This design was run with modified .lib files in place of the original ASAP7 PDK's. Gate delays, capacitances and power were changed (see the excerpt below), so these are not the results of the original ASAP7. The PDK's .lef, .gds and wire RC files are unchanged.

**config.mk**
```make
export PLATFORM = asap7
export DESIGN_NAME = ps2_tx
export DESIGN_NICKNAME = d
export VERILOG_FILES = /design/src/rtl/ps2_pkg.sv /design/src/rtl/ps2_sync.sv /design/src/rtl/ps2_tx.sv
export SDC_FILE = /design/constraint.sdc
export NUM_CORES = 1
export LEC_CHECK = 0
export ABC_AREA = 0
export CAP_MARGIN = 10
export CORE_ASPECT_RATIO = 0.5
export CORE_UTILIZATION = 60
export CORNER = TC
export CTS_BUF_LIST = BUFx2_ASAP7_75t_R
export DETAILED_ROUTE_END_ITERATION = 10
export DONT_BUFFER_PORTS = 1
export GPL_TIMING_DRIVEN = 0
export MAX_ROUTING_LAYER = M5
export PLACE_DENSITY_LB_ADDON = 0.12
export SYNTH_ARGS = -nofsm -noshare
export SYNTH_HDL_FRONTEND = slang
export SYNTH_SLANG_ARGS = --single-unit
export TC_NLDM_LIB_FILES = /design/modified/asap7sc7p5t_AO_RVT_TT_nldm_211120.lib /design/modified/asap7sc7p5t_INVBUF_RVT_TT_nldm_220122.lib /design/modified/asap7sc7p5t_OA_RVT_TT_nldm_211120.lib /design/modified/asap7sc7p5t_SIMPLE_RVT_TT_nldm_211120.lib /design/modified/asap7sc7p5t_SEQ_RVT_TT_nldm_220123.lib
```
**constraint.sdc**
```tcl
# times in ps, capacitances in fF
create_clock -name clk_i -period 392 [get_ports clk_i]
set_clock_uncertainty 20 [all_clocks]
set_input_delay 78.4 -clock clk_i [delete_from_list [all_inputs] [get_ports clk_i]]
set_output_delay 78.4 -clock clk_i [all_outputs]
set_load 2 [all_outputs]
```
**src/rtl/ps2_pkg.sv**
```systemverilog
// Shared PS/2 definitions: host-to-device command bytes and the frame parity helper.
package ps2_pkg;

  localparam logic [7:0] CMD_SET_LEDS = 8'hED;
  localparam logic [7:0] CMD_ENABLE   = 8'hF4;
  localparam logic [7:0] CMD_RESET    = 8'hFF;

  // PS/2 frames carry odd parity: the bit makes the total count of ones odd.
  function automatic logic odd_parity(input logic [7:0] data);
    return ~^data;
  endfunction

endpackage

```
**src/rtl/ps2_sync.sv**
```systemverilog
// Two-flop synchronizer for a raw PS/2 pin, plus a one-cycle falling-edge pulse.
// Idle level of the bus is high, so every stage resets to 1.
module ps2_sync (
  input  logic clk_i,
  input  logic rst_i,
  input  logic d_i,
  output logic q_o,
  output logic fall_o
);

  logic meta_q;
  logic sync_q;
  logic prev_q;

  always_ff @(posedge clk_i or negedge rst_i) begin
    if (!rst_i) begin
      meta_q <= 1'b1;
      sync_q <= 1'b1;
      prev_q <= 1'b1;
    end else begin
      meta_q <= d_i;
      sync_q <= meta_q;
      prev_q <= sync_q;
    end
  end

  assign q_o    = sync_q;
  assign fall_o = prev_q & ~sync_q;

endmodule

```
**src/rtl/ps2_tx.sv**
```systemverilog
// PS/2 host-to-device transmitter: inhibit, request-to-send, 11-edge frame, ack check.
// state     | meaning
// IDLE      | ready for a byte, both lines released
// INHIBIT   | clock held low for INHIBIT_CYCLES
// REQ       | start bit driven, clock released, waiting for device edge 1
// DATA      | data bits 0..7 driven after each device falling edge
// PARITY    | parity bit driven
// STOP      | data released (stop bit), waiting for edge 11
// ACK       | decide on the acknowledge captured at edge 11
// WAIT_IDLE | wait for both lines high before reporting done
module ps2_tx
  import ps2_pkg::*;
#(
  parameter int INHIBIT_CYCLES = 5000,
  parameter int TIMEOUT_CYCLES = 750000
) (
  input  logic       clk_i,
  input  logic       rst_i,
  input  logic [7:0] tx_data_i,
  input  logic       tx_valid_i,
  output logic       tx_ready_o,
  input  logic       ps2_clk_i,
  input  logic       ps2_dat_i,
  output logic       ps2_clk_oe_o,
  output logic       ps2_dat_oe_o,
  output logic       tx_done_o,
  output logic       tx_err_o
);

  typedef enum logic [2:0] {
    ST_IDLE, ST_INHIBIT, ST_REQ, ST_DATA, ST_PARITY, ST_STOP, ST_ACK, ST_WAIT_IDLE
  } ps2_tx_state_t;

  localparam int CNT_MAX = (INHIBIT_CYCLES > TIMEOUT_CYCLES) ? INHIBIT_CYCLES : TIMEOUT_CYCLES;
  localparam int CNT_W   = (CNT_MAX > 1) ? $clog2(CNT_MAX) : 1;
  localparam logic [CNT_W-1:0] INH_LAST = CNT_W'(INHIBIT_CYCLES - 1);
  localparam logic [CNT_W-1:0] TO_LAST  = CNT_W'(TIMEOUT_CYCLES - 1);

  ps2_tx_state_t    state_q;
  logic [7:0]       data_q;
  logic             parity_q;
  logic [3:0]       bit_cnt_q;
  logic [CNT_W-1:0] cnt_q;
  logic             clk_oe_q;
  logic             dat_oe_q;
  logic             ready_q;
  logic             done_q;
  logic             err_q;
  logic             ack_q;

  logic clk_s;
  logic clk_fall;
  logic dat_s;
  logic dat_fall_unused;
  logic watch;

  ps2_sync u_sync_clk (
    .clk_i  (clk_i),
    .rst_i  (rst_i),
    .d_i    (ps2_clk_i),
    .q_o    (clk_s),
    .fall_o (clk_fall)
  );

  ps2_sync u_sync_dat (
    .clk_i  (clk_i),
    .rst_i  (rst_i),
    .d_i    (ps2_dat_i),
    .q_o    (dat_s),
    .fall_o (dat_fall_unused)
  );

  // The shared counter acts as the watchdog from REQ through WAIT_IDLE.
  assign watch = (state_q != ST_IDLE) && (state_q != ST_INHIBIT);

  always_ff @(posedge clk_i or negedge rst_i) begin
    if (!rst_i) begin
      state_q   <= ST_IDLE;
      data_q    <= '0;
      parity_q  <= 1'b0;
      bit_cnt_q <= '0;
      cnt_q     <= '0;
      clk_oe_q  <= 1'b0;
      dat_oe_q  <= 1'b0;
      ready_q   <= 1'b1;
      done_q    <= 1'b0;
      err_q     <= 1'b0;
      ack_q     <= 1'b0;
    end else begin
      done_q <= 1'b0;
      err_q  <= 1'b0;
      if (watch && cnt_q == TO_LAST) begin
        state_q  <= ST_IDLE;
        clk_oe_q <= 1'b0;
        dat_oe_q <= 1'b0;
        ready_q  <= 1'b1;
        err_q    <= 1'b1;
      end else begin
        if (watch) cnt_q <= clk_fall ? '0 : cnt_q + 1'b1;
        case (state_q)
          ST_IDLE: begin
            if (tx_valid_i) begin
              data_q    <= tx_data_i;
              parity_q  <= odd_parity(tx_data_i);
              cnt_q     <= '0;
              bit_cnt_q <= '0;
              clk_oe_q  <= 1'b1;
              ready_q   <= 1'b0;
              state_q   <= ST_INHIBIT;
            end
          end
          ST_INHIBIT: begin
            if (cnt_q == INH_LAST) begin
              cnt_q    <= '0;
              clk_oe_q <= 1'b0;
              dat_oe_q <= 1'b1;
              state_q  <= ST_REQ;
            end else begin
              cnt_q <= cnt_q + 1'b1;
            end
          end
          ST_REQ: begin
            if (clk_fall) begin
              dat_oe_q  <= ~data_q[0];
              bit_cnt_q <= 4'd1;
              state_q   <= ST_DATA;
            end
          end
          ST_DATA: begin
            if (clk_fall) begin
              bit_cnt_q <= bit_cnt_q + 4'd1;
              if (bit_cnt_q == 4'd8) begin
                dat_oe_q <= ~parity_q;
                state_q  <= ST_PARITY;
              end else begin
                dat_oe_q <= ~data_q[bit_cnt_q[2:0]];
              end
            end
          end
          ST_PARITY: begin
            if (clk_fall) begin
              dat_oe_q  <= 1'b0;
              bit_cnt_q <= bit_cnt_q + 4'd1;
              state_q   <= ST_STOP;
            end
          end
          ST_STOP: begin
            // Edge 11 is the last one; the device's ack is already on the line.
            if (clk_fall) begin
              ack_q   <= ~dat_s;
              state_q <= ST_ACK;
            end
          end
          ST_ACK: begin
            if (ack_q) begin
              state_q <= ST_WAIT_IDLE;
            end else begin
              err_q   <= 1'b1;
              ready_q <= 1'b1;
              state_q <= ST_IDLE;
            end
          end
          ST_WAIT_IDLE: begin
            if (clk_s && dat_s) begin
              done_q  <= 1'b1;
              ready_q <= 1'b1;
              state_q <= ST_IDLE;
            end
          end
          default: begin
            state_q <= ST_IDLE;
          end
        endcase
      end
    end
  end

  assign tx_ready_o   = ready_q;
  assign ps2_clk_oe_o = clk_oe_q;
  assign ps2_dat_oe_o = dat_oe_q;
  assign tx_done_o    = done_q;
  assign tx_err_o     = err_q;

endmodule

```
**asap7_excerpts/config.mk**
```make
# Some lines of asap7/config.mk
# A value set with ?= is a default, which the design's own settings replace.
export DONT_USE_CELLS          = *x1p*_ASAP7* *xp*_ASAP7*
export DONT_USE_CELLS          += SDF* ICG*
export IO_PLACER_H             ?= M4
export IO_PLACER_V             ?= M5
export PLACE_DENSITY ?= 0.60
export MIN_ROUTING_LAYER       ?= M2
export MIN_CLK_ROUTING_LAYER   ?= M4
export MAX_ROUTING_LAYER       ?= M7
```
**asap7_excerpts/tech.lef**
```lef
# Some lines of asap7/lef/asap7_tech_1x_201209.lef
LAYER M1
  TYPE ROUTING ;
  DIRECTION VERTICAL ;
  PITCH 0.036 ;
  WIDTH 0.018 ;
END M1
LAYER M2
  TYPE ROUTING ;
  DIRECTION HORIZONTAL ;
  WIDTH 0.018 ;
  PITCH 0.045 0.036 ;
END M2
LAYER M3
  TYPE ROUTING ;
  DIRECTION VERTICAL ;
  PITCH 0.036 ;
  WIDTH 0.018 ;
END M3
LAYER M4
  TYPE ROUTING ;
  DIRECTION HORIZONTAL ;
  PITCH 0.048 ;
  WIDTH 0.024 ;
END M4
LAYER M5
  TYPE ROUTING ;
  DIRECTION VERTICAL ;
  PITCH 0.048 ;
  WIDTH 0.024 ;
END M5
LAYER M6
  TYPE ROUTING ;
  DIRECTION HORIZONTAL ;
  PITCH 0.064 ;
  WIDTH 0.032 ;
END M6
LAYER M7
  TYPE ROUTING ;
  DIRECTION VERTICAL ;
  PITCH 0.064 ;
  WIDTH 0.032 ;
  TYPE ROUTING ;
  DIRECTION VERTICAL ;
END M7
# Some lines of asap7/lef/asap7sc7p5t_28_R_1x_220121a.lef
SITE asap7sc7p5t
  CLASS CORE ;
  SIZE 0.054 BY 0.270 ;
END asap7sc7p5t
```
**asap7_excerpts/setRC.tcl**
```tcl
# Some lines of asap7/setRC.tcl
# Resistance in kohm and capacitance in fF, per um of wire. Final timing uses extracted values instead.
set_layer_rc -layer M2 -resistance 4.62311E-02 -capacitance 1.84542E-01
set_layer_rc -layer M3 -resistance 3.63251E-02 -capacitance 1.53955E-01
set_layer_rc -layer M4 -resistance 2.03083E-02 -capacitance 1.89434E-01
set_layer_rc -layer M5 -resistance 1.93005E-02 -capacitance 1.71593E-01
set_layer_rc -layer M6 -resistance 1.18619E-02 -capacitance 1.76146E-01
set_layer_rc -layer M7 -resistance 1.25311E-02 -capacitance 1.47030E-01
set_wire_rc -signal -resistance 3.23151E-02 -capacitance 1.73323E-01
set_wire_rc -clock -resistance 5.13971E-02 -capacitance 1.44549E-01
```
**asap7_excerpts/modified/cells.lib**
```liberty
/* modified .lib: these are not the original PDK's values */
/* An excerpt, not the whole library; the values are the modified ones that the flow read. It holds,
   for a selection of cell families, the type with the most instances after synthesis of run 1. It
   also covers part of the worst setup path after synthesis of run 1. Some of that path's arcs have
   their delay table, with only the index points near the path's slews and loads. Of an arc's
   conditions, only those that set its delay on the path are kept. Further tables are examples, with
   their first few index points only. All files have the units and conditions of the first.
   Everything else is left out. */
/* /design/modified/asap7sc7p5t_AO_RVT_TT_nldm_211120.lib (modified) */
library (asap7sc7p5t_AO_RVT_TT_nldm_211120) {
  delay_model : table_lookup;
  capacitive_load_unit (1,ff);
  leakage_power_unit : "1pW";
  time_unit : "1ps";
  voltage_unit : "1V";
  input_threshold_pct_fall : 50;
  input_threshold_pct_rise : 50;
  nom_voltage : 0.7;
  output_threshold_pct_fall : 50;
  output_threshold_pct_rise : 50;
  slew_lower_threshold_pct_fall : 10;
  slew_lower_threshold_pct_rise : 10;
  slew_upper_threshold_pct_fall : 90;
  slew_upper_threshold_pct_rise : 90;
  lu_table_template (delay_template_7x7_x1) {
    variable_1 : input_net_transition;
    variable_2 : total_output_net_capacitance;
  }
  power_lut_template (power_template_7x7_x1) {
    variable_1 : input_transition_time;
    variable_2 : total_output_net_capacitance;
  }
  cell (AO21x1_ASAP7_75t_R) {
    area : 0.08748;
    leakage_power () {
      value : 155.306;
    }
    pin (Y) {
      direction : output;
      function : "(A1 * A2) + (B)";
      internal_power () {
        related_pin : "B";
        when : "(!A1 * !A2)";
        rise_power (power_template_7x7_x1) {
          index_1 ("5, 10");
          index_2 ("0.72, 1.44, 2.88");
          values ( \
            "0.134426, 0.139818, 0.144232", \
            "0.128893, 0.13398, 0.138557" \
          );
        }
      }
    }
    pin (A1) {
      direction : input;
      capacitance : 0.494862;
      rise_capacitance : 0.494862;
      fall_capacitance : 0.487256;
    }
    pin (A2) {
      direction : input;
      capacitance : 0.507318;
      rise_capacitance : 0.507318;
      fall_capacitance : 0.506953;
    }
    pin (B) {
      direction : input;
      capacitance : 0.507956;
      rise_capacitance : 0.502414;
      fall_capacitance : 0.507956;
    }
  }
  cell (AO32x1_ASAP7_75t_R) {
    area : 0.11664;
    pin (Y) {
      direction : output;
      function : "(A1 * A2 * A3) + (B1 * B2)";
      timing () {
        related_pin : "B1";
        timing_sense : positive_unate;
        timing_type : combinational;
        when : "(A1 * A2 * !A3 * B2)";
        cell_fall (delay_template_7x7_x1) {
          index_1 ("5, 10");
          index_2 ("0.72, 1.44");
          values ( \
            "18.5685, 20.8238", \
            "19.5007, 21.8294" \
          );
        }
      }
    }
    pin (A1) {
      direction : input;
      capacitance : 0.447135;
      rise_capacitance : 0.443675;
      fall_capacitance : 0.447135;
    }
    pin (A2) {
      direction : input;
      capacitance : 0.371016;
      rise_capacitance : 0.371016;
      fall_capacitance : 0.367732;
    }
    pin (A3) {
      direction : input;
      capacitance : 0.414141;
      rise_capacitance : 0.414141;
      fall_capacitance : 0.410335;
    }
    pin (B1) {
      direction : input;
      capacitance : 0.394315;
      rise_capacitance : 0.394315;
      fall_capacitance : 0.394303;
    }
    pin (B2) {
      direction : input;
      capacitance : 0.357008;
      rise_capacitance : 0.357008;
      fall_capacitance : 0.351972;
    }
  }
}
/* /design/modified/asap7sc7p5t_INVBUF_RVT_TT_nldm_220122.lib (modified) */
library (asap7sc7p5t_INVBUF_RVT_TT_nldm_211120) {
  lu_table_template (delay_template_7x7_x1) {
    variable_1 : input_net_transition;
    variable_2 : total_output_net_capacitance;
  }
  cell (BUFx2_ASAP7_75t_R) {
    area : 0.0729;
    leakage_power () {
      value : 221.01;
    }
    pin (Y) {
      direction : output;
      function : "A";
    }
    pin (A) {
      direction : input;
      capacitance : 0.518251;
      rise_capacitance : 0.518251;
      fall_capacitance : 0.518203;
    }
  }
  cell (BUFx3_ASAP7_75t_R) {
    area : 0.08748;
    pin (Y) {
      direction : output;
      function : "A";
      timing () {
        related_pin : "A";
        timing_sense : positive_unate;
        timing_type : combinational;
        cell_fall (delay_template_7x7_x1) {
          index_1 ("5, 10, 20, 40");
          index_2 ("1.44, 2.88, 5.76");
          values ( \
            "14.1436, 16.0367, 19.2316", \
            "15.583, 17.4814, 20.6751", \
            "18.7191, 20.6009, 23.7769", \
            "23.9943, 25.974, 29.2552" \
          );
        }
      }
    }
    pin (A) {
      direction : input;
      capacitance : 0.610702;
      rise_capacitance : 0.610702;
      fall_capacitance : 0.610679;
    }
  }
  cell (INVx1_ASAP7_75t_R) {
    area : 0.04374;
    leakage_power () {
      value : 44.5082;
    }
    pin (Y) {
      direction : output;
      function : "!A";
      timing () {
        related_pin : "A";
        timing_sense : negative_unate;
        timing_type : combinational;
        cell_rise (delay_template_7x7_x1) {
          index_1 ("5, 10");
          index_2 ("0.72, 1.44");
          values ( \
            "4.835, 6.88887", \
            "6.08955, 8.13113" \
          );
        }
      }
    }
    pin (A) {
      direction : input;
      capacitance : 0.539337;
      rise_capacitance : 0.539337;
      fall_capacitance : 0.539093;
    }
  }
}
/* /design/modified/asap7sc7p5t_OA_RVT_TT_nldm_211120.lib (modified) */
library (asap7sc7p5t_OA_RVT_TT_nldm_211120) {
  lu_table_template (delay_template_7x7_x1) {
    variable_1 : input_net_transition;
    variable_2 : total_output_net_capacitance;
  }
  cell (OA211x2_ASAP7_75t_R) {
    area : 0.11664;
    pin (Y) {
      direction : output;
      function : "(A1 * B * C) + (A2 * B * C)";
      timing () {
        related_pin : "B";
        timing_sense : positive_unate;
        timing_type : combinational;
        when : "(A1 * A2 * C)";
        cell_fall (delay_template_7x7_x1) {
          index_1 ("10, 20, 40, 80");
          index_2 ("1.44, 2.88, 5.76");
          values ( \
            "29.4683, 32.7025, 37.8146", \
            "32.1086, 35.3272, 40.474", \
            "38.1822, 41.3582, 46.5458", \
            "49.3261, 52.5902, 57.756" \
          );
        }
      }
    }
    pin (A1) {
      direction : input;
      capacitance : 0.571068;
      rise_capacitance : 0.565254;
      fall_capacitance : 0.571068;
    }
    pin (A2) {
      direction : input;
      capacitance : 0.604782;
      rise_capacitance : 0.604482;
      fall_capacitance : 0.604782;
    }
    pin (B) {
      direction : input;
      capacitance : 0.46076;
      rise_capacitance : 0.46076;
      fall_capacitance : 0.453432;
    }
    pin (C) {
      direction : input;
      capacitance : 0.473211;
      rise_capacitance : 0.473211;
      fall_capacitance : 0.463152;
    }
  }
  cell (OA21x2_ASAP7_75t_R) {
    area : 0.10206;
    leakage_power () {
      value : 190.27;
    }
    pin (Y) {
      direction : output;
      function : "(A1 * B) + (A2 * B)";
    }
    pin (A1) {
      direction : input;
      capacitance : 0.64898;
      rise_capacitance : 0.64016;
      fall_capacitance : 0.64898;
    }
    pin (A2) {
      direction : input;
      capacitance : 0.684322;
      rise_capacitance : 0.683191;
      fall_capacitance : 0.684322;
    }
    pin (B) {
      direction : input;
      capacitance : 0.670005;
      rise_capacitance : 0.670005;
      fall_capacitance : 0.66118;
    }
  }
}
/* /design/modified/asap7sc7p5t_SIMPLE_RVT_TT_nldm_211120.lib (modified) */
library (asap7sc7p5t_SIMPLE_RVT_TT_nldm_211120) {
  lu_table_template (delay_template_7x7_x1) {
    variable_1 : input_net_transition;
    variable_2 : total_output_net_capacitance;
  }
  power_lut_template (power_template_7x7_x1) {
    variable_1 : input_transition_time;
    variable_2 : total_output_net_capacitance;
  }
  cell (AND2x2_ASAP7_75t_R) {
    area : 0.08748;
    leakage_power () {
      value : 142.297;
    }
    pin (Y) {
      direction : output;
      function : "(A * B)";
      timing () {
        related_pin : "A";
        timing_sense : positive_unate;
        timing_type : combinational;
        cell_rise (delay_template_7x7_x1) {
          index_1 ("5, 10");
          index_2 ("1.44, 2.88, 5.76");
          values ( \
            "13.7351, 16.2679, 20.6683", \
            "14.5913, 17.1164, 21.5337" \
          );
        }
      }
    }
    pin (A) {
      direction : input;
      capacitance : 0.483326;
      rise_capacitance : 0.483326;
      fall_capacitance : 0.470103;
    }
    pin (B) {
      direction : input;
      capacitance : 0.526322;
      rise_capacitance : 0.526025;
      fall_capacitance : 0.526322;
    }
  }
  cell (NAND2x1_ASAP7_75t_R) {
    area : 0.08748;
    leakage_power () {
      value : 92.1479;
    }
    pin (Y) {
      direction : output;
      function : "(!A) + (!B)";
      timing () {
        related_pin : "A";
        timing_sense : negative_unate;
        timing_type : combinational;
        cell_rise (delay_template_7x7_x1) {
          index_1 ("5, 10");
          index_2 ("0.72, 1.44");
          values ( \
            "10.0658, 12.9411", \
            "11.7297, 14.6994" \
          );
        }
      }
    }
    pin (A) {
      direction : input;
      capacitance : 0.910968;
      rise_capacitance : 0.910968;
      fall_capacitance : 0.877653;
    }
    pin (B) {
      direction : input;
      capacitance : 0.911105;
      rise_capacitance : 0.909736;
      fall_capacitance : 0.911105;
    }
  }
  cell (NOR2x1_ASAP7_75t_R) {
    area : 0.08748;
    leakage_power () {
      value : 92.731;
    }
    pin (Y) {
      direction : output;
      function : "(!A * !B)";
      timing () {
        related_pin : "A";
        timing_sense : negative_unate;
        timing_type : combinational;
        cell_rise (delay_template_7x7_x1) {
          index_1 ("5, 10, 20");
          index_2 ("0.72, 1.44");
          values ( \
            "10.3507, 13.4797", \
            "12.0276, 15.1813", \
            "14.69, 18.1993" \
          );
        }
      }
    }
    pin (A) {
      direction : input;
      capacitance : 0.981333;
      rise_capacitance : 0.944468;
      fall_capacitance : 0.981333;
    }
    pin (B) {
      direction : input;
      capacitance : 0.996836;
      rise_capacitance : 0.996836;
      fall_capacitance : 0.994416;
    }
  }
  cell (OR3x1_ASAP7_75t_R) {
    area : 0.08748;
    leakage_power () {
      value : 183.743;
    }
    pin (Y) {
      direction : output;
      function : "(A) + (B) + (C)";
    }
    pin (A) {
      direction : input;
      capacitance : 0.538273;
      rise_capacitance : 0.538273;
      fall_capacitance : 0.536365;
    }
    pin (B) {
      direction : input;
      capacitance : 0.503286;
      rise_capacitance : 0.492986;
      fall_capacitance : 0.503286;
    }
    pin (C) {
      direction : input;
      capacitance : 0.503547;
      rise_capacitance : 0.492285;
      fall_capacitance : 0.503547;
    }
  }
  cell (OR4x1_ASAP7_75t_R) {
    area : 0.10206;
    pin (Y) {
      direction : output;
      function : "(A) + (B) + (C) + (D)";
      timing () {
        related_pin : "C";
        timing_sense : positive_unate;
        timing_type : combinational;
        cell_fall (delay_template_7x7_x1) {
          index_1 ("10, 20, 40");
          index_2 ("0.72, 1.44, 2.88");
          values ( \
            "34.8008, 38.6272, 44.8376", \
            "36.7011, 40.5418, 46.7354", \
            "40.3279, 44.1563, 50.3398" \
          );
        }
      }
    }
    pin (A) {
      direction : input;
      capacitance : 0.542519;
      rise_capacitance : 0.542519;
      fall_capacitance : 0.539173;
    }
    pin (B) {
      direction : input;
      capacitance : 0.502188;
      rise_capacitance : 0.492377;
      fall_capacitance : 0.502188;
    }
    pin (C) {
      direction : input;
      capacitance : 0.498477;
      rise_capacitance : 0.488696;
      fall_capacitance : 0.498477;
    }
    pin (D) {
      direction : input;
      capacitance : 0.516181;
      rise_capacitance : 0.504861;
      fall_capacitance : 0.516181;
    }
  }
  cell (OR5x1_ASAP7_75t_R) {
    area : 0.11664;
    pin (Y) {
      direction : output;
      function : "(A) + (B) + (C) + (D) + (E)";
      timing () {
        related_pin : "A";
        timing_sense : positive_unate;
        timing_type : combinational;
        cell_fall (delay_template_7x7_x1) {
          index_1 ("5, 10, 20, 40");
          index_2 ("2.88, 5.76, 11.52");
          values ( \
            "45.7096, 56.8585, 76.1411", \
            "46.4375, 57.5968, 76.8796", \
            "48.381, 59.5388, 78.8589", \
            "53.2731, 64.5911, 83.9188" \
          );
        }
      }
      timing () {
        related_pin : "E";
        timing_sense : positive_unate;
        timing_type : combinational;
        cell_fall (delay_template_7x7_x1) {
          index_1 ("10, 20");
          index_2 ("0.72, 1.44");
          values ( \
            "43.7383, 47.9879", \
            "45.5099, 49.7644" \
          );
        }
      }
    }
    pin (A) {
      direction : input;
      capacitance : 0.470162;
      rise_capacitance : 0.470162;
      fall_capacitance : 0.46892;
    }
    pin (B) {
      direction : input;
      capacitance : 0.427397;
      rise_capacitance : 0.416922;
      fall_capacitance : 0.427397;
    }
    pin (C) {
      direction : input;
      capacitance : 0.425885;
      rise_capacitance : 0.41511;
      fall_capacitance : 0.425885;
    }
    pin (D) {
      direction : input;
      capacitance : 0.426459;
      rise_capacitance : 0.415907;
      fall_capacitance : 0.426459;
    }
    pin (E) {
      direction : input;
      capacitance : 0.460409;
      rise_capacitance : 0.449093;
      fall_capacitance : 0.460409;
    }
  }
  cell (TIEHIx1_ASAP7_75t_R) {
    area : 0.04374;
    leakage_power () {
      value : 1.13111;
    }
    pin (H) {
      direction : output;
      function : "1";
    }
  }
  cell (XNOR2x2_ASAP7_75t_R) {
    area : 0.16038;
    leakage_power () {
      value : 328.786;
    }
    pin (Y) {
      direction : output;
      function : "(A * B) + (!A * !B)";
      timing () {
        related_pin : "A";
        timing_sense : positive_unate;
        timing_type : combinational;
        when : "B";
        cell_rise (delay_template_7x7_x1) {
          index_1 ("5, 10, 20");
          index_2 ("1.44, 2.88");
          values ( \
            "17.205, 20.1086", \
            "18.1121, 21.0153", \
            "19.8784, 22.772" \
          );
        }
      }
      internal_power () {
        related_pin : "B";
        when : "!A";
        rise_power (power_template_7x7_x1) {
          index_1 ("5, 10");
          index_2 ("1.44, 2.88, 5.76");
          values ( \
            "0.381959, 0.388073, 0.39408", \
            "0.378871, 0.384731, 0.390519" \
          );
        }
      }
    }
    pin (A) {
      direction : input;
      capacitance : 0.836483;
      rise_capacitance : 0.832818;
      fall_capacitance : 0.836483;
    }
    pin (B) {
      direction : input;
      capacitance : 0.808699;
      rise_capacitance : 0.808699;
      fall_capacitance : 0.718762;
    }
  }
}
/* /design/modified/asap7sc7p5t_SEQ_RVT_TT_nldm_220123.lib (modified) */
library (asap7sc7p5t_SEQ_RVT_TT_nldm_220123) {
  lu_table_template (delay_template_7x7) {
    variable_1 : input_net_transition;
    variable_2 : total_output_net_capacitance;
  }
  power_lut_template (passive_power_template_7x1) {
    variable_1 : input_transition_time;
  }
  cell (DFFASRHQNx1_ASAP7_75t_R) {
    area : 0.37908;
    leakage_power () {
      value : 268.356;
    }
    pin (QN) {
      direction : output;
      function : "IQN";
      timing () {
        related_pin : "CLK";
        timing_sense : non_unate;
        timing_type : rising_edge;
        cell_fall (delay_template_7x7) {
          index_1 ("5, 10");
          index_2 ("2.88, 5.76");
          values ( \
            "44.3626, 53.2259", \
            "45.504, 54.3672" \
          );
        }
      }
    }
    pin (CLK) {
      direction : input;
      capacitance : 0.439754;
      rise_capacitance : 0.439754;
      fall_capacitance : 0.438041;
      internal_power () {
        when : "(!D * !RESETN * !SETN * !QN)";
        rise_power (passive_power_template_7x1) {
          index_1 ("5, 10");
          values ( \
            "0.38717, 0.382957" \
          );
        }
      }
    }
    pin (D) {
      direction : input;
      capacitance : 0.533595;
      rise_capacitance : 0.533595;
      fall_capacitance : 0.530817;
    }
    pin (RESETN) {
      direction : input;
      capacitance : 0.7028;
      rise_capacitance : 0.7028;
      fall_capacitance : 0.700458;
    }
    pin (SETN) {
      direction : input;
      capacitance : 1.02548;
      rise_capacitance : 1.02338;
      fall_capacitance : 1.02548;
    }
    ff (IQN,IQNN) {
      clear : "!SETN";
      clocked_on : "CLK";
      next_state : "!D";
      preset : "!RESETN";
    }
  }
}
```
Results with the modified .lib:
Yosys cells after proc, flatten, opt, wreduce, memory -nomap -nowiden
Cells that the tools add are included.
Widths: inputs -> output; s select.
- flip-flop bits (word level): 47
- word-level logic and storage cells: 111
- add/subtract/negate cells: 2
- $lt $le $gt $ge: 1
- equality and inequality tests: 23
- muxes and demuxes: 44
- bitwise operators: 7
- reduce and logical (&&, ||, !) cells: 18
- operator list (operator ; count):
    $mux 20 ; 4
    $pmux 20 s2 ; 1
    $mux 3 ; 10
    $ne 3x3->1 const B ; 9
    $pmux 3 s8 ; 1
    $add 20x1->20 const B ; 1
    $eq 20x13->1 const B ; 1
    $eq 20x20->1 const B ; 1
    $mux 1 ; 20
    $eq 3x3->1 const B ; 4
    $mux 4 ; 3
    $pmux 4 s3 ; 1
    $reduce_and 5->1 ; 2
    $reduce_and 3->1 ; 3
    $reduce_bool 3->1 ; 3
    $reduce_and 8->1 ; 1
    $reduce_xnor 8->1 ; 1
    $eq 3x2->1 const B ; 2
    $not 1->1 ; 6
    $reduce_bool 5->1 ; 1
    $add 4x1->4 const B ; 1
    $eq 4x4->1 const B ; 1
    $lt 3x4->1 const B ; 1
    $ne 2x2->1 const B ; 2
    13 further kinds ; 15

Longest topological paths before layout
Gate-level depths: netlist of run 1.
- word-level depth: 7
- mapped depth: 8

By module
From an unflattened synthesis of run 1, not the netlist that was laid out.
- cell total of the unflattened synthesis: 327
- area, all modules: 43.827 µm²
- by module, submodules not included (module ; times used ; cells an instance ; area each (µm²)):
    ps2_tx ; 1 ; 313 ; 40.911
    ps2_sync ; 2 ; 7 ; 1.458

Worst setup path after synthesis of run 1
OpenSTA, ideal clock, no wires.
- kind: register to register
- start: reg cnt_q[2]
- end: reg state_q[1]
- setup time: 4.9 ps
- arrival time: 293.0 ps
- data required time: 367.1 ps
- path slack: 74.1 ps
- cell stages (with the launch flop): 9
- clock period less this slack: 317.9 ps
- cell sequence: DFFASRHQNx1 OR4x1 BUFx3 OR5x1 OR5x1 OA211x2 OR3x1 AO32x1 BUFx3
- cells in the longest elaborated chain, start to end: 4
- elaborated cells on any way between the ends: 13
- RTL lines (what ; line ; source):
    start, declared ; ps2_tx.sv:43 ; logic [CNT_W-1:0] cnt_q;
    start signal, assigned ; ps2_tx.sv:99 ; if (watch) cnt_q <= clk_fall ? '0 : cnt_q + 1'b1;
    start signal, assigned ; ps2_tx.sv:119 ; cnt_q <= cnt_q + 1'b1;
    $eq 20x20->1 ; ps2_tx.sv:92 ; if (watch && cnt_q == TO_LAST) begin
    $logic_and 1x1->1 ; ps2_tx.sv:92 ;
    $ne 3x3->1 (no line) ; - ;
    $reduce_and 8->1 (no line) ; - ;
    end signal, assigned ; ps2_tx.sv:93 ; state_q <= ST_IDLE;
    end signal, assigned ; ps2_tx.sv:109 ; state_q <= ST_INHIBIT;
    end signal, assigned ; ps2_tx.sv:117 ; state_q <= ST_REQ;
    end, declared ; ps2_tx.sv:39 ; ps2_tx_state_t state_q;
Several ways; a longest one is shown, not always the timed one.
A chain may end at the register's enable or synchronous reset.

Final worst setup path of run 1
- start: reg cnt_q[2]
- end: reg cnt_q[19]
- cells in the longest elaborated chain, start to end: 5
- elaborated cells on any way between the ends: 9
- RTL lines (what ; line ; source):
    $add 20x1->20 ; ps2_tx.sv:99, ps2_tx.sv:119 ;
    $mux 20 (2 in a row) ; ps2_tx.sv:99 ;
    $mux 20 ; ps2_tx.sv:102 ; if (tx_valid_i) begin
    $pmux 20 s2 ; ps2_tx.sv:100 ; case (state_q)
Several ways; a longest one is shown, not always the timed one.

The excerpt's cells in the synthesized netlist of run 1
- instances and area (cell type ; count ; area (µm²)):
    DFFASRHQNx1 ; 47 ; 17.817
    INVx1 ; 35 ; 1.531
    AO21x1 ; 30 ; 2.624
    NAND2x1 ; 19 ; 1.662
    NOR2x1 ; 17 ; 1.487
    OA21x2 ; 16 ; 1.633
    AND2x2 ; 16 ; 1.400
    BUFx2 ; 16 ; 1.166
    OR3x1 ; 15 ; 1.312
    XNOR2x2 ; 11 ; 1.764
    OR4x1 ; 9 ; 0.919
    AO32x1 ; 6 ; 0.700
    OA211x2 ; 5 ; 0.583
    OR5x1 ; 5 ; 0.583
    BUFx3 ; 3 ; 0.262
    TIEHIx1 ; 1 ; 0.044
    types not in the excerpt (14) ; 57 ; 6.765
    total ; 308 ; 42.253

Worst setup path after synthesis of run 1, arc by arc
OpenSTA, ideal clock, no wires.
- kind: register to register
- clock arrival at the launching flip-flop: 0.0 ps
- arcs (cell type ; pins ; edge in and out ; input slew (ps) ; load capacitance (fF) ; arc delay (ps) ; output arrival (ps)):
    DFFASRHQNx1 ; CLK->QN ; rise->fall ; 0.0 ; 3.09 ; 43.9 ; 43.9
    OR4x1 ; C->Y ; fall->fall ; 26.1 ; 0.61 ; 37.2 ; 81.1
    BUFx3 ; A->Y ; fall->fall ; 12.5 ; 5.12 ; 20.8 ; 101.8
    OR5x1 ; E->Y ; fall->fall ; 13.7 ; 1.01 ; 46.1 ; 147.9
    OR5x1 ; A->Y ; fall->fall ; 17.3 ; 3.65 ; 50.9 ; 198.8
    OA211x2 ; B->Y ; fall->fall ; 34.3 ; 1.01 ; 35.5 ; 234.3
    OR3x1 ; C->Y ; fall->fall ; 11.3 ; 0.39 ; 26.1 ; 260.3
    AO32x1 ; B1->Y ; fall->fall ; 9.3 ; 0.61 ; 19.0 ; 279.4
    BUFx3 ; A->Y ; fall->fall ; 7.4 ; 0.53 ; 13.6 ; 293.0
- arrival time: 293.0 ps
- data required time: 367.1 ps
- path slack: 74.1 ps

Results with the modified .lib:
==> results by group, run 1 <==
Global routing
  – GRT Total Usage: 0.114
  – First-pass GRT wire length: roughly 1.2 mm
  – Total congestion overflow: 0
  – Vias in the first global route: around 2,700
  – Largest net degree at the start of global routing: between 40 and 50

Pwr
  – Peak supply drop: 5570 µV
  – Pwr Density: approximately 16,000 nW/µm²
  – Cell leakage power: 36.2 nW

STA
  – Final Setup Violations: 0
  – Setup TNS: 0 ps
  – Min Clock Period, post-route: 346 ps
  – Fin crit share: 0.882
  – RSZ-0062 raised after global routing: no
  – Worst slew margin: 0.414
  – Slew @ Worst Pin: between 150 and 200 ps
  – FMAX: ~2.9 GHz
  – Final Hold Fails: 0
  – Final Max Slew Viols: 0
  – Worst setup slack after layout: ~46 ps

Clock network
  – Clock H-tree levels: 2
  – TritonCTS Buffers: 5
  – Clk sink count: 47
  – Root buf cell: BUFx2
  – Clk buf depth: 2
  – Postcts setup bufs: 0
  – Clk Latency, worst-skew pair: roughly 47 ps
  – Clock slew at reported path FFs: 34 ps
  – CTS tree: built
  – # resized after CTS: 0

Setup path
  – Number of cells on the worst reg-to-reg path: 8
  – Reg2Reg Capture Point: cnt_q[19]
  – CP Data Arrival Time: 361 ps
  – Critical Path RT: 407 ps
  – Worst Setup End Kind: flip-flop
  – CP startpoint kind: flip-flop
  – Reg2Reg Setup Slack: 46 ps
  – Crit-path max FO: 10
  – R2R Path Start: cnt_q[2]
  – Critical path type: flip-flop to flip-flop

Floorplanning
  – Die W: ~14 µm
  – Initial Util: 0.630
  – Full die area: 110 µm²
  – Die Y-Extent: 7.93 µm
  – # IOs: 18
  – CORE AREA: roughly 67 µm²
  – # rows: 21

Logic synthesis
  – Syn Area/Cell: between 0.1 and 0.15 µm²
  – Asr flop ratio synth: 1.00
  – Sequential share of the synthesized area: 0.422
  – Synth Instances: 308
  – Post-synthesis register bit count: 47
  – Synth warnings: 1
  – Synth area leader: DFFASRHQNx1
  – Share of the synthesized area in the top cell type: 0.422
  – Ranking of synthesized cells by area: DFFASRHQNx1 (42%), AO21x1 (6.2%), XNOR2x2 (4.2%)
  – Top_reg_cell synth: DFFASRHQNx1
  – Library cells used by synthesis: 30
  – Post-Synthesis Cell Area: ~42 µm²

Route
  – DRT M2 WL: 283 µm
  – M3 WL post-DR: 380 µm
  – Routed wire length: roughly 740 µm
  – WL/cell: approximately 1.8 µm
  – Initial drt markers: 75
  – Detail Route Antenna Nets: 0
  – DR pass1 iterations: 2
  – DRC: 0
  – Vias per cell: 7.23
  – M4 wire len: around 62 µm
  – Vias: 2,942

Layout
  – Multi-input logic area: 21.3 µm²
  – Share of layout cells above drive strength 1: 0.241
  – Area Overhead vs Synth: 9.49%
  – Number of nets in the layout: 377
  – Antenna cells: 0
  – FF+latch area: 17.8 µm²
  – Fill cells: 372
  – Commonest non-fill, non-tap cells in the layout: DFFASRHQNx1 (47), TIEHIx1 (47), INVx1 (35)

Hold path
  – Hold WC Path Type: flip-flop to flip-flop
  – Worst Hold End: u_sync_dat.q_o
  – Hold depth: 1
  – Min-delay src: u_sync_dat.meta_q

Job
  – Max cap viols: 0

Placement
  – Pre-CTS setup slack: 56.1 ps
  – Gpl congestion: ~0.57
  – Hpwl dp: between 500 and 600 µm
  – I/O Buffers: 0

Outcome
  – Status: finished clean
[cell type report]
cell class	instances	share of cell area
buffer	20	0.0334
clock buffer	6	0.00945
clock inverter	2	0.00252
inverter	35	0.0331
multi-input combinational	205	0.461
sequential	47	0.385
tap	42	0.0265
tie	47	0.0444
timing repair buffer	3	0.00473
[critical path: stages, from the launching register on]
cell,delay (ps)
DFFASRHQNx1,52
OR4x1,38
BUFx3,21
OR5x1,48
OR5x1,57
AND2x2,28
BUFx4f,24
OA211x2,33
AOI21x1,8
[routing by layer]
layer,global-route usage,part of all wire,up-vias
M4,0.0284,0.084,13
M1,-,-,1127
M7,-,0,-
M5,0.0127,0.014,0
M3,0.185,0.52,148
M2,0.195,0.38,1654
M6,-,0,0
[kinds of logic after synthesis]
logic type             synth area share
AND/OR/NAND/NOR                   0.233
buffers and inverters            0.0728
flip-flops                        0.422
other                           0.00104
AO/OA/AOI/OAI                     0.230
XOR/XNOR                         0.0418
[sequential cells by signal (all words and copies together) (netlist names)]
register           cells
u_sync_clk.prev_q      1
cnt_q                 20
tx_err_o               1
parity_q               1
ack_q                  1
bit_cnt_q              4
state_q                3
u_sync_dat.meta_q      1
tx_ready_o             1
ps2_clk_oe_o           1
data_q                 8
u_sync_clk.meta_q      1
u_sync_clk.q_o         1
tx_done_o              1
u_sync_dat.q_o         1
ps2_dat_oe_o           1
[worst max path at each step]
stage	start	endpoint
final	cnt_q[2]	cnt_q[19]
after global routing	cnt_q[2]	cnt_q[19]
after CTS	cnt_q[2]	cnt_q[19]
after detailed placement	cnt_q[2]	cnt_q[19]
after global placement	cnt_q[2]	cnt_q[19]
after floorplan	cnt_q[2]	state_q[1]
[cells in the mapped netlist, types with 2 or more instances]
library cell	n
OR2x2	6
INVx1	35
AO21x1	30
BUFx3	3
NOR2x1	17
DFFASRHQNx1	47
OR3x1	15
OR5x1	5
XNOR2x2	11
AND2x2	16
AND3x1	9
AO32x1	6
AOI22x1	2
AOI21x1	7
OA211x2	5
OAI21x1	11
OAI22x1	5
OR4x1	9
NAND2x1	19
AO22x1	2
BUFx2	16
AND4x1	7
OA31x2	3
OA21x2	16
[report_power, final]
| part | leakage [nW] | internal (mW) | total (mW) | switching, mW |
|---|---|---|---|---|
| clock | 0.752 | 0.0177 | 0.0601 | 0.0425 |
| sequential | 7.07 | 0.245 | 0.276 | 0.0306 |
| combinational | 28.4 | 0.206 | 0.409 | 0.203 |
| total | 36.2 | 0.468 | 0.744 | 0.276 |
[repair_timing]
action                     4_1_cts  5_1_grt
hold buffers                     3        0
setup endpoints to repair        0        0
hold endpoints to repair        49        0
[through the flow]
stage          power, mW  cells  hold slack, ps  area, µm²  utilization
2_1_floorplan      0.646    354            9.55       44.3            -
3_3_place_gp       0.679    396            9.66       45.5        0.678
3_5_place_dp       0.684    396            10.7       45.5        0.678
4_1_cts            0.744    407            7.32       46.3        0.690
5_1_grt            0.769    407            4.75       46.3        0.690
6_report           0.744    407            6.78       46.3        0.690
(Power assumes the default switching activity.)
==> run 2, diff against run 1 <==
--- a/config.mk
+++ b/config.mk
@@ -8,7 +8,7 @@
 export ABC_AREA = 0
 export CAP_MARGIN = 10
 export CORE_ASPECT_RATIO = 0.5
-export CORE_UTILIZATION = 60
+export CORE_UTILIZATION = 35
 export CORNER = TC
 export CTS_BUF_LIST = BUFx2_ASAP7_75t_R
 export DETAILED_ROUTE_END_ITERATION = 10
Results with the modified .lib:
==> run 2 against run 1 <==
Compared with the run above:
- critical path type unchanged
- first-iteration DRC count down 52%
- critical path depth unchanged
- highest routed layer unchanged
- final area up 1.0%
==> results by group, run 2 (synthesis gave the netlist of run 1 again) <==
Clock network
  – Root buf cell: BUFx2
  – Clk buf depth: 2 (unchanged)
  – Clock H-tree levels: 2 (unchanged)
  – Clk Latency, worst-skew pair: 49 ps (+3 ps)
  – Clk sink count: 47 (unchanged)
  – CTS tree: built
  – TritonCTS Buffers: 5 (unchanged)
  – Clock slew at reported path FFs: 40 ps (+6 ps)
  – # resized after CTS: 0 (unchanged)

Layout
  – Largest register by flop count: cnt_q
  – Largest regs: cnt_q: 20 flops, data_q: 8 flops, bit_cnt_q: 4 flops
  – Number of nets in the layout: 377 (unchanged)
  – Commonest non-fill, non-tap cells in the layout: DFFASRHQNx1 (47), TIEHIx1 (47), INVx1 (35)
  – Fin cells: 421 (+3.4%)
  – Area Overhead vs Synth: 10.6%
  – Max reg flops: 20 (unchanged)
  – Share of layout cells above drive strength 1: 0.241 (unchanged)
  – Antenna cells: 0 (unchanged)

Route
  – Vias: 2,951 (+0.31%)
  – Vias per cell: 7.01 (-3.0%)
  – Detail Route Antenna Nets: 0 (unchanged)
  – DRC: 0 (unchanged)
  – Routed wire length: 822 µm (+12%)
  – DR pass1 iterations: 3 (+1)
  – WL/cell: 1.95 µm (+7.8%)
  – DRT M2 WL: 340 µm (+20%)
  – M4 wire len: 52 µm (-16%)
  – M3 WL post-DR: 412 µm (+8.4%)
  – Initial drt markers: 36 (-52%)

Global routing
  – First-pass GRT wire length: 1.34 mm (+8.7%)
  – Vias in the first global route: 2,785 (+3.9%)
  – GRT Total Usage: 0.0791 (-0.0344)
  – Total congestion overflow: 0 (unchanged)
  – Largest net degree at the start of global routing: 48 (unchanged)

STA
  – Min Clock Period, post-route: 350 ps (+4.74 ps)
  – Final Max Slew Viols: 0 (unchanged)
  – Final Hold Fails: 0 (unchanged)
  – Worst slew margin: 0.313 (-0.101)
  – Setup TNS: 0 ps (unchanged)
  – Final Setup Violations: 0 (unchanged)
  – FMAX: 2.85 GHz (-1.4%)
  – RSZ-0062 raised after global routing: no
  – Slew @ Worst Pin: 220 ps (+32.2 ps)
  – Fin crit share: 0.894 (+0.0121)

Setup path
  – Crit-path max FO: 10 (unchanged)
  – CP Data Arrival Time: 366 ps (+5 ps)
  – CP startpoint kind: flip-flop
  – Slowest-stage cell, CP: OR5x1
  – Critical path type: flip-flop to flip-flop
  – Most used cell, CP: OR5x1
  – Worst Setup End Kind: flip-flop
  – Worst-path cell chain: OR4x1 > BUFx3 > OR5x1 > OR5x1 > AND2x2 > BUFx4f > OA211x2 > AOI21x1
  – Critical Path RT: 408 ps (about the same)
  – Number of cells on the worst reg-to-reg path: 8 (unchanged)
  – Critical path's largest stage delay: 55 ps (about the same)

Floorplanning
  – # rows: 28 (+33%)
  – CORE AREA: 117 µm² (+75%)
  – # IOs: 18 (unchanged)
  – Initial Util: 0.361 (-0.270)
  – Die W: 17.5 µm (+26%)
  – Full die area: 171 µm² (+56%)
  – Die Y-Extent: 9.77 µm (+23%)

Placement
  – I/O Buffers: 0 (unchanged)
  – Gpl congestion: 0.609 (+6.2%)
  – Placed Instances: 410 (+3.5%)
  – Hpwl dp: 605 µm (+13%)

Hold path
  – Hold depth: 1 (unchanged)
  – Hold WC Path Type: primary input to flip-flop

Job
  – Max cap viols: 0 (unchanged)

Outcome
  – Status: finished clean

Pwr
  – Pwr Density: 16,100 nW/µm² (about the same)
  – Cell leakage power: 36.2 nW (+0.13%)
  – Peak supply drop: 3010 µV (-46%)
[run 2: path summary, 6_finish.rpt]
check / from / end / slack, ps
setup / recovery: cnt_q[2] / cnt_q[19] / 42
setup reg to reg: cnt_q[2] / cnt_q[19] / 42
max in group asynchronous: rst_i / u_sync_clk.prev_q / 223
hold / removal: tx_data_i[7] / data_q[7] / 6
hold reg to reg: u_sync_clk.meta_q / u_sync_clk.q_o / 7
min in group asynchronous: rst_i / cnt_q[8] / 36
[run 2: worst max-delay path, delay by kind of cell (launching register included)]
kind,cells,cell delay (ps)
and+or+nand+nor,4,171
DFF,1,53
buffers and inverters,2,47
AOI/OAI and AO/OA,2,41
[run 2: routing by layer]
metal | vias up | track usage | part of all wire
M4 | 20 | 0.0209 | 0.063
M2 | 1684 | 0.142 | 0.41
M5 | 0 | 0.0134 | 0.019
M1 | 1127 | - | -
M3 | 120 | 0.121 | 0.50
M6 | 0 | - | 0
M7 | - | - | 0
[run 2: repair_timing]
| item | 4_1_cts | 5_1_grt |
|---|---|---|
| hold endpoints to repair | 49 | 0 |
| setup buffers | 0 | 0 |
| hold buffers | 3 | 0 |
[run 2: power by group]
part           switching, mW  internal [mW]  total, mW  leakage [nW]
clock network         0.0475         0.0171     0.0646         0.797
logic                  0.206          0.206      0.412          28.4
registers             0.0302          0.245      0.275          7.07
[run 2: area by class of cell]
class | count | area (µm²)
Fill cell | 607 | 70.4
Tap cell | 56 | 1.63
Sequential cell | 47 | 17.8
Buffer | 20 | 1.55
Inverter | 35 | 1.53
Tie cell | 47 | 2.06
Multi-Input combinational cell | 205 | 21.3
Timing Repair Buffer | 3 | 0.219
Clock buffer | 5 | 0.365
Clock inverter | 3 | 0.248
[run 2: per-stage QoR]
stage	instance area, µm²	hold slack, ps	utilization	power [mW]	setup slack (ps)
2_1_floorplan	44.3	9.55	-	0.646	74.1
3_3_place_gp	45.9	9.74	0.392	0.688	53.5
3_5_place_dp	45.9	9.97	0.392	0.690	54.8
4_1_cts	46.7	3.82	0.399	0.756	44.3
5_1_grt	46.7	0.292	0.399	0.781	34.4
6_report	46.7	5.86	0.399	0.751	41.6
==> run 3, diff against run 2 <==
--- a/config.mk
+++ b/config.mk
@@ -5,7 +5,7 @@
 export SDC_FILE = /design/constraint.sdc
 export NUM_CORES = 1
 export LEC_CHECK = 0
-export ABC_AREA = 0
+export ABC_AREA = 1
 export CAP_MARGIN = 10
 export CORE_ASPECT_RATIO = 0.5
 export CORE_UTILIZATION = 35
Results with the modified .lib:
==> run 3 against run 2 <==
Compared with the run above:
- clock power barely moved
- non-clock buffer count down 9
- critical path depth grew 1
- highest routed layer unchanged
- sequential share of layout area is 5.1 points lower
- hold slack worse by 2.3 ps
- combinational power is 3% lower
- global-route usage grew 0.14 points
- via count up 10%
- fmax up 53%
- total power down 3.2%
- largest power group unchanged
- synthesized area is 16% higher
- largest cell class unchanged
- critical endpoint is now cnt_q[17]
- register-to-register slack better by 120 ps
==> results by group, run 3 <==
Clock network
  – Clock slew at reported path FFs: 38 ps (about the same)
  – Root buf cell: BUFx2
  – Clock H-tree levels: 2 (unchanged)
  – CTS tree: built
  – # resized after CTS: 0 (unchanged)
  – Clk buf depth: 2 (unchanged)
  – Clk sink count: 47 (unchanged)
  – Postcts setup bufs: 0 (unchanged)
  – Clk Latency, worst-skew pair: 50 ps (about the same)
  – TritonCTS Buffers: 5 (unchanged)

Setup path
  – Critical path's largest stage delay: 64 ps (+8 ps)
  – Crit-path max FO: 10 (unchanged)
  – Critical Path RT: 410 ps (+2 ps)
  – Slowest-stage cell, CP: DFFASRHQNx1
  – CP Data Arrival Time: 248 ps (-118 ps)
  – Buf+Inv Stages, Crit Path: 4 (+2)
  – Worst-path cell chain: AND2x4 > INVx2 > AND3x1 > BUFx6f > AO21x2 > BUFx12f > AND2x4 > AOI21x1 > INVx2
  – Delay-heaviest family, CP: flip-flops
  – CP startpoint kind: flip-flop
  – Worst Setup End Kind: flip-flop
  – Critical path type: flip-flop to flip-flop

Layout
  – Number of nets in the layout: 445 (+18%)
  – Post-route cell area: 53.9 µm² (+15%)
  – Final Core Density: 0.399 (about the same)
  – Largest regs: cnt_q: 20 flops, data_q: 8 flops, bit_cnt_q: 4 flops
  – Antenna cells: 0 (unchanged)
  – Commonest non-fill, non-tap cells in the layout: INVx1 (59), AOI21x1 (47), DFFASRHQNx1 (47), TIEHIx1 (47), AND3x1 (32)
  – Largest register by flop count: cnt_q
  – Fin cells: 493 (+17%)
  – Max reg flops: 20 (unchanged)
  – Most common cell after layout, fill and taps aside: INVx1
  – Area Overhead vs Synth: 9.77%
  – Share of layout cells above drive strength 1: 0.263 (+0.0222)

Placement
  – Pre-CTS setup slack: 166 ps (+111 ps)
  – Placed Instance Area: 52.9 µm² (+15%)
  – Gpl congestion: 0.629 (+3.3%)
  – Hpwl dp: 702 µm (+16%)
  – Placed Instances: 479 (+17%)
  – I/O Buffers: 0 (unchanged)

Route
  – Routed wire length: 932 µm (+13%)
  – WL/cell: 1.89 µm (-3.2%)
  – Vias per cell: 6.61 (-5.7%)
  – Vias: 3,259 (+10%)
  – DRC: 0 (unchanged)
  – Detail Route Antenna Nets: 0 (unchanged)
  – Initial drt markers: 61 (+69%)
  – DR pass1 iterations: 4 (+1)

Global routing
  – First-pass GRT wire length: 1.53 mm (+14%)
  – Total congestion overflow: 0 (unchanged)
  – GRT Total Usage: 0.0805 (+0.00138)
  – Largest net degree at the start of global routing: 48 (unchanged)
  – M2 Resource Use GR: 0.149 (+0.00724)
  – GRT busiest layer: M2
  – M4 Resource Use GR: 0.0177 (-0.00322)
  – Vias in the first global route: 3,079 (+11%)
  – GRT M3 Usage: 0.122 (+0.00132)

Logic synthesis
  – Synth area leader: DFFASRHQNx1
  – Top_reg_cell synth: DFFASRHQNx1
  – Largest family of logic cells by synthesized area: simple AND/OR/NAND/NOR gates
  – Compound-Gate Fraction of Synth Area: 0.233 (+0.00328)
  – Share of the synthesized area in the top cell type: 0.363 (-0.0587)
  – Syn Area/Cell: 0.132 µm² (-4.1%)
  – Synth warnings: 1 (unchanged)
  – Post-Synthesis Cell Area: 49.1 µm² (+16%)
  – Ranking of synthesized cells by area: DFFASRHQNx1 (36%), AOI21x1 (11%), AND3x1 (5.7%)
  – Asr flop ratio synth: 1.00 (unchanged)
  – Most frequent cell after synthesis: INVx1
  – Synth Instances: 373 (+21%)
  – Xor/xnor share of the synthesized area: 0.0588 (+0.0171)
  – Post-synthesis register bit count: 47 (unchanged)
  – Top cells by count, synth: INVx1 (59), AOI21x1 (47), DFFASRHQNx1 (47)
  – Sequential share of the synthesized area: 0.363 (-0.0587)
  – Simple-gate share of the synthesized area: 0.254 (+0.0217)
  – Post-synthesis adder-cell area fraction: 0 (unchanged)
  – Library cells used by synthesis: 33 (+10%)

Floorplanning
  – Die Y-Extent: 10.4 µm (+6.2%)
  – # rows: 30 (+7.1%)
  – Initial Util: 0.363 (+0.00259)
  – # IOs: 18 (unchanged)
  – Full die area: 194 µm² (+14%)
  – CORE AREA: 135 µm² (+15%)
  – Die W: 18.7 µm (+6.9%)

STA
  – RSZ-0062 raised after global routing: no
  – Min Clock Period, post-route: 230 ps (-121 ps)
  – Final Setup Violations: 0 (unchanged)
  – FMAX: 4.35 GHz (+53%)
  – Final Hold Fails: 0 (unchanged)
  – Worst setup slack after layout: 162 ps (+121 ps)
  – Setup TNS: 0 ps (unchanged)
  – Fin crit share: 0.586 (-0.308)
  – Worst slew margin: 0.360 (+0.0463)
  – Final Max Slew Viols: 0 (unchanged)
  – Slew @ Worst Pin: 205 ps (-14.8 ps)
  – Hold_ws: 3.59 ps (-2.27 ps)

Pwr
  – Pwr Density: 13,500 nW/µm² (-16%)
  – Peak supply drop: 5880 µV (+95%)
  – Total power: 0.727 mW (-3.2%)
  – Cell leakage power: 43.9 nW (+21%)

Job
  – Max cap viols: 0 (unchanged)

Outcome
  – Status: finished clean

Hold path
  – Hold WC Path Type: flip-flop to flip-flop
run 3: cell types whose count changed after synthesis, sizes merged, moves of 14 or more:
cell	before	now
INV	35	73
AOI21	7	47
AND3	9	34
NOR2	17	31
XOR2	0	16
AND2	16	39
run 3: area by class of cell:
| cell class | count | area (µm²) |
|---|---|---|
| inverters | 73 | 3.41 |
| fillers | 701 | 81.3 |
| plain buffers | 8 | 0.991 |
| well taps | 60 | 1.75 |
| clock buffers | 5 | 0.365 |
| multi-input cells | 244 | 26.8 |
| repair buffers | 6 | 0.437 |
| clock inverters | 3 | 0.233 |
| flip-flops and latches | 47 | 17.8 |
| tie cells | 47 | 2.06 |
run 3: cell families after synthesis:
| kind of cell | Yosys count |
|---|---|
| simple gates | 129 |
| other cells | 1 |
| flops | 47 |
| xor+xnor | 18 |
| buf+inv | 81 |
| compound gates | 97 |
run 3: what timing repair did:
item | in CTS | in global routing
hold endpoints to repair | 49 | 3
hold buffers | 3 | 3
setup endpoints to repair | 0 | 0
run 3: worst register-to-register path: stages, from the launching register on:
cell and delay [ps]:
DFFASRHQNx1 64, AND2x4 25, INVx2 5, AND3x1 18, BUFx6f 17, AO21x2 23, BUFx12f 23, AND2x4 15
AOI21x1 5, INVx2 4
run 3: path summary, 6_finish.rpt:
path | cells after the start | slack [ps] | end | start
min | 1 | 4 | u_sync_dat.q_o | u_sync_dat.meta_q
min reg2reg | 1 | 4 | u_sync_dat.q_o | u_sync_dat.meta_q
max in group asynchronous | 1 | 230 | u_sync_clk.prev_q | rst_i
max reg2reg | 9 | 162 | cnt_q[17] | state_q[1]
min in group asynchronous | 1 | 46 | cnt_q[7] | rst_i
max | 9 | 162 | cnt_q[17] | state_q[1]
run 3: power breakdown:
part	switching, mW	internal, mW
clock	0.0480	0.0169
sequential	0.0267	0.235
combinational	0.217	0.184
total	0.292	0.435
run 3: routing by layer:
layer / share of wire / routed length, µm / vias up
M3: 0.48 / 452 / 121
M5: 0.024 / 22 / 0
M1: - / - / 1277
M2: 0.43 / 403 / 1836
M6: 0 / 0 / 0
M7: 0 / 0 / -
M4: 0.057 / 53 / 25
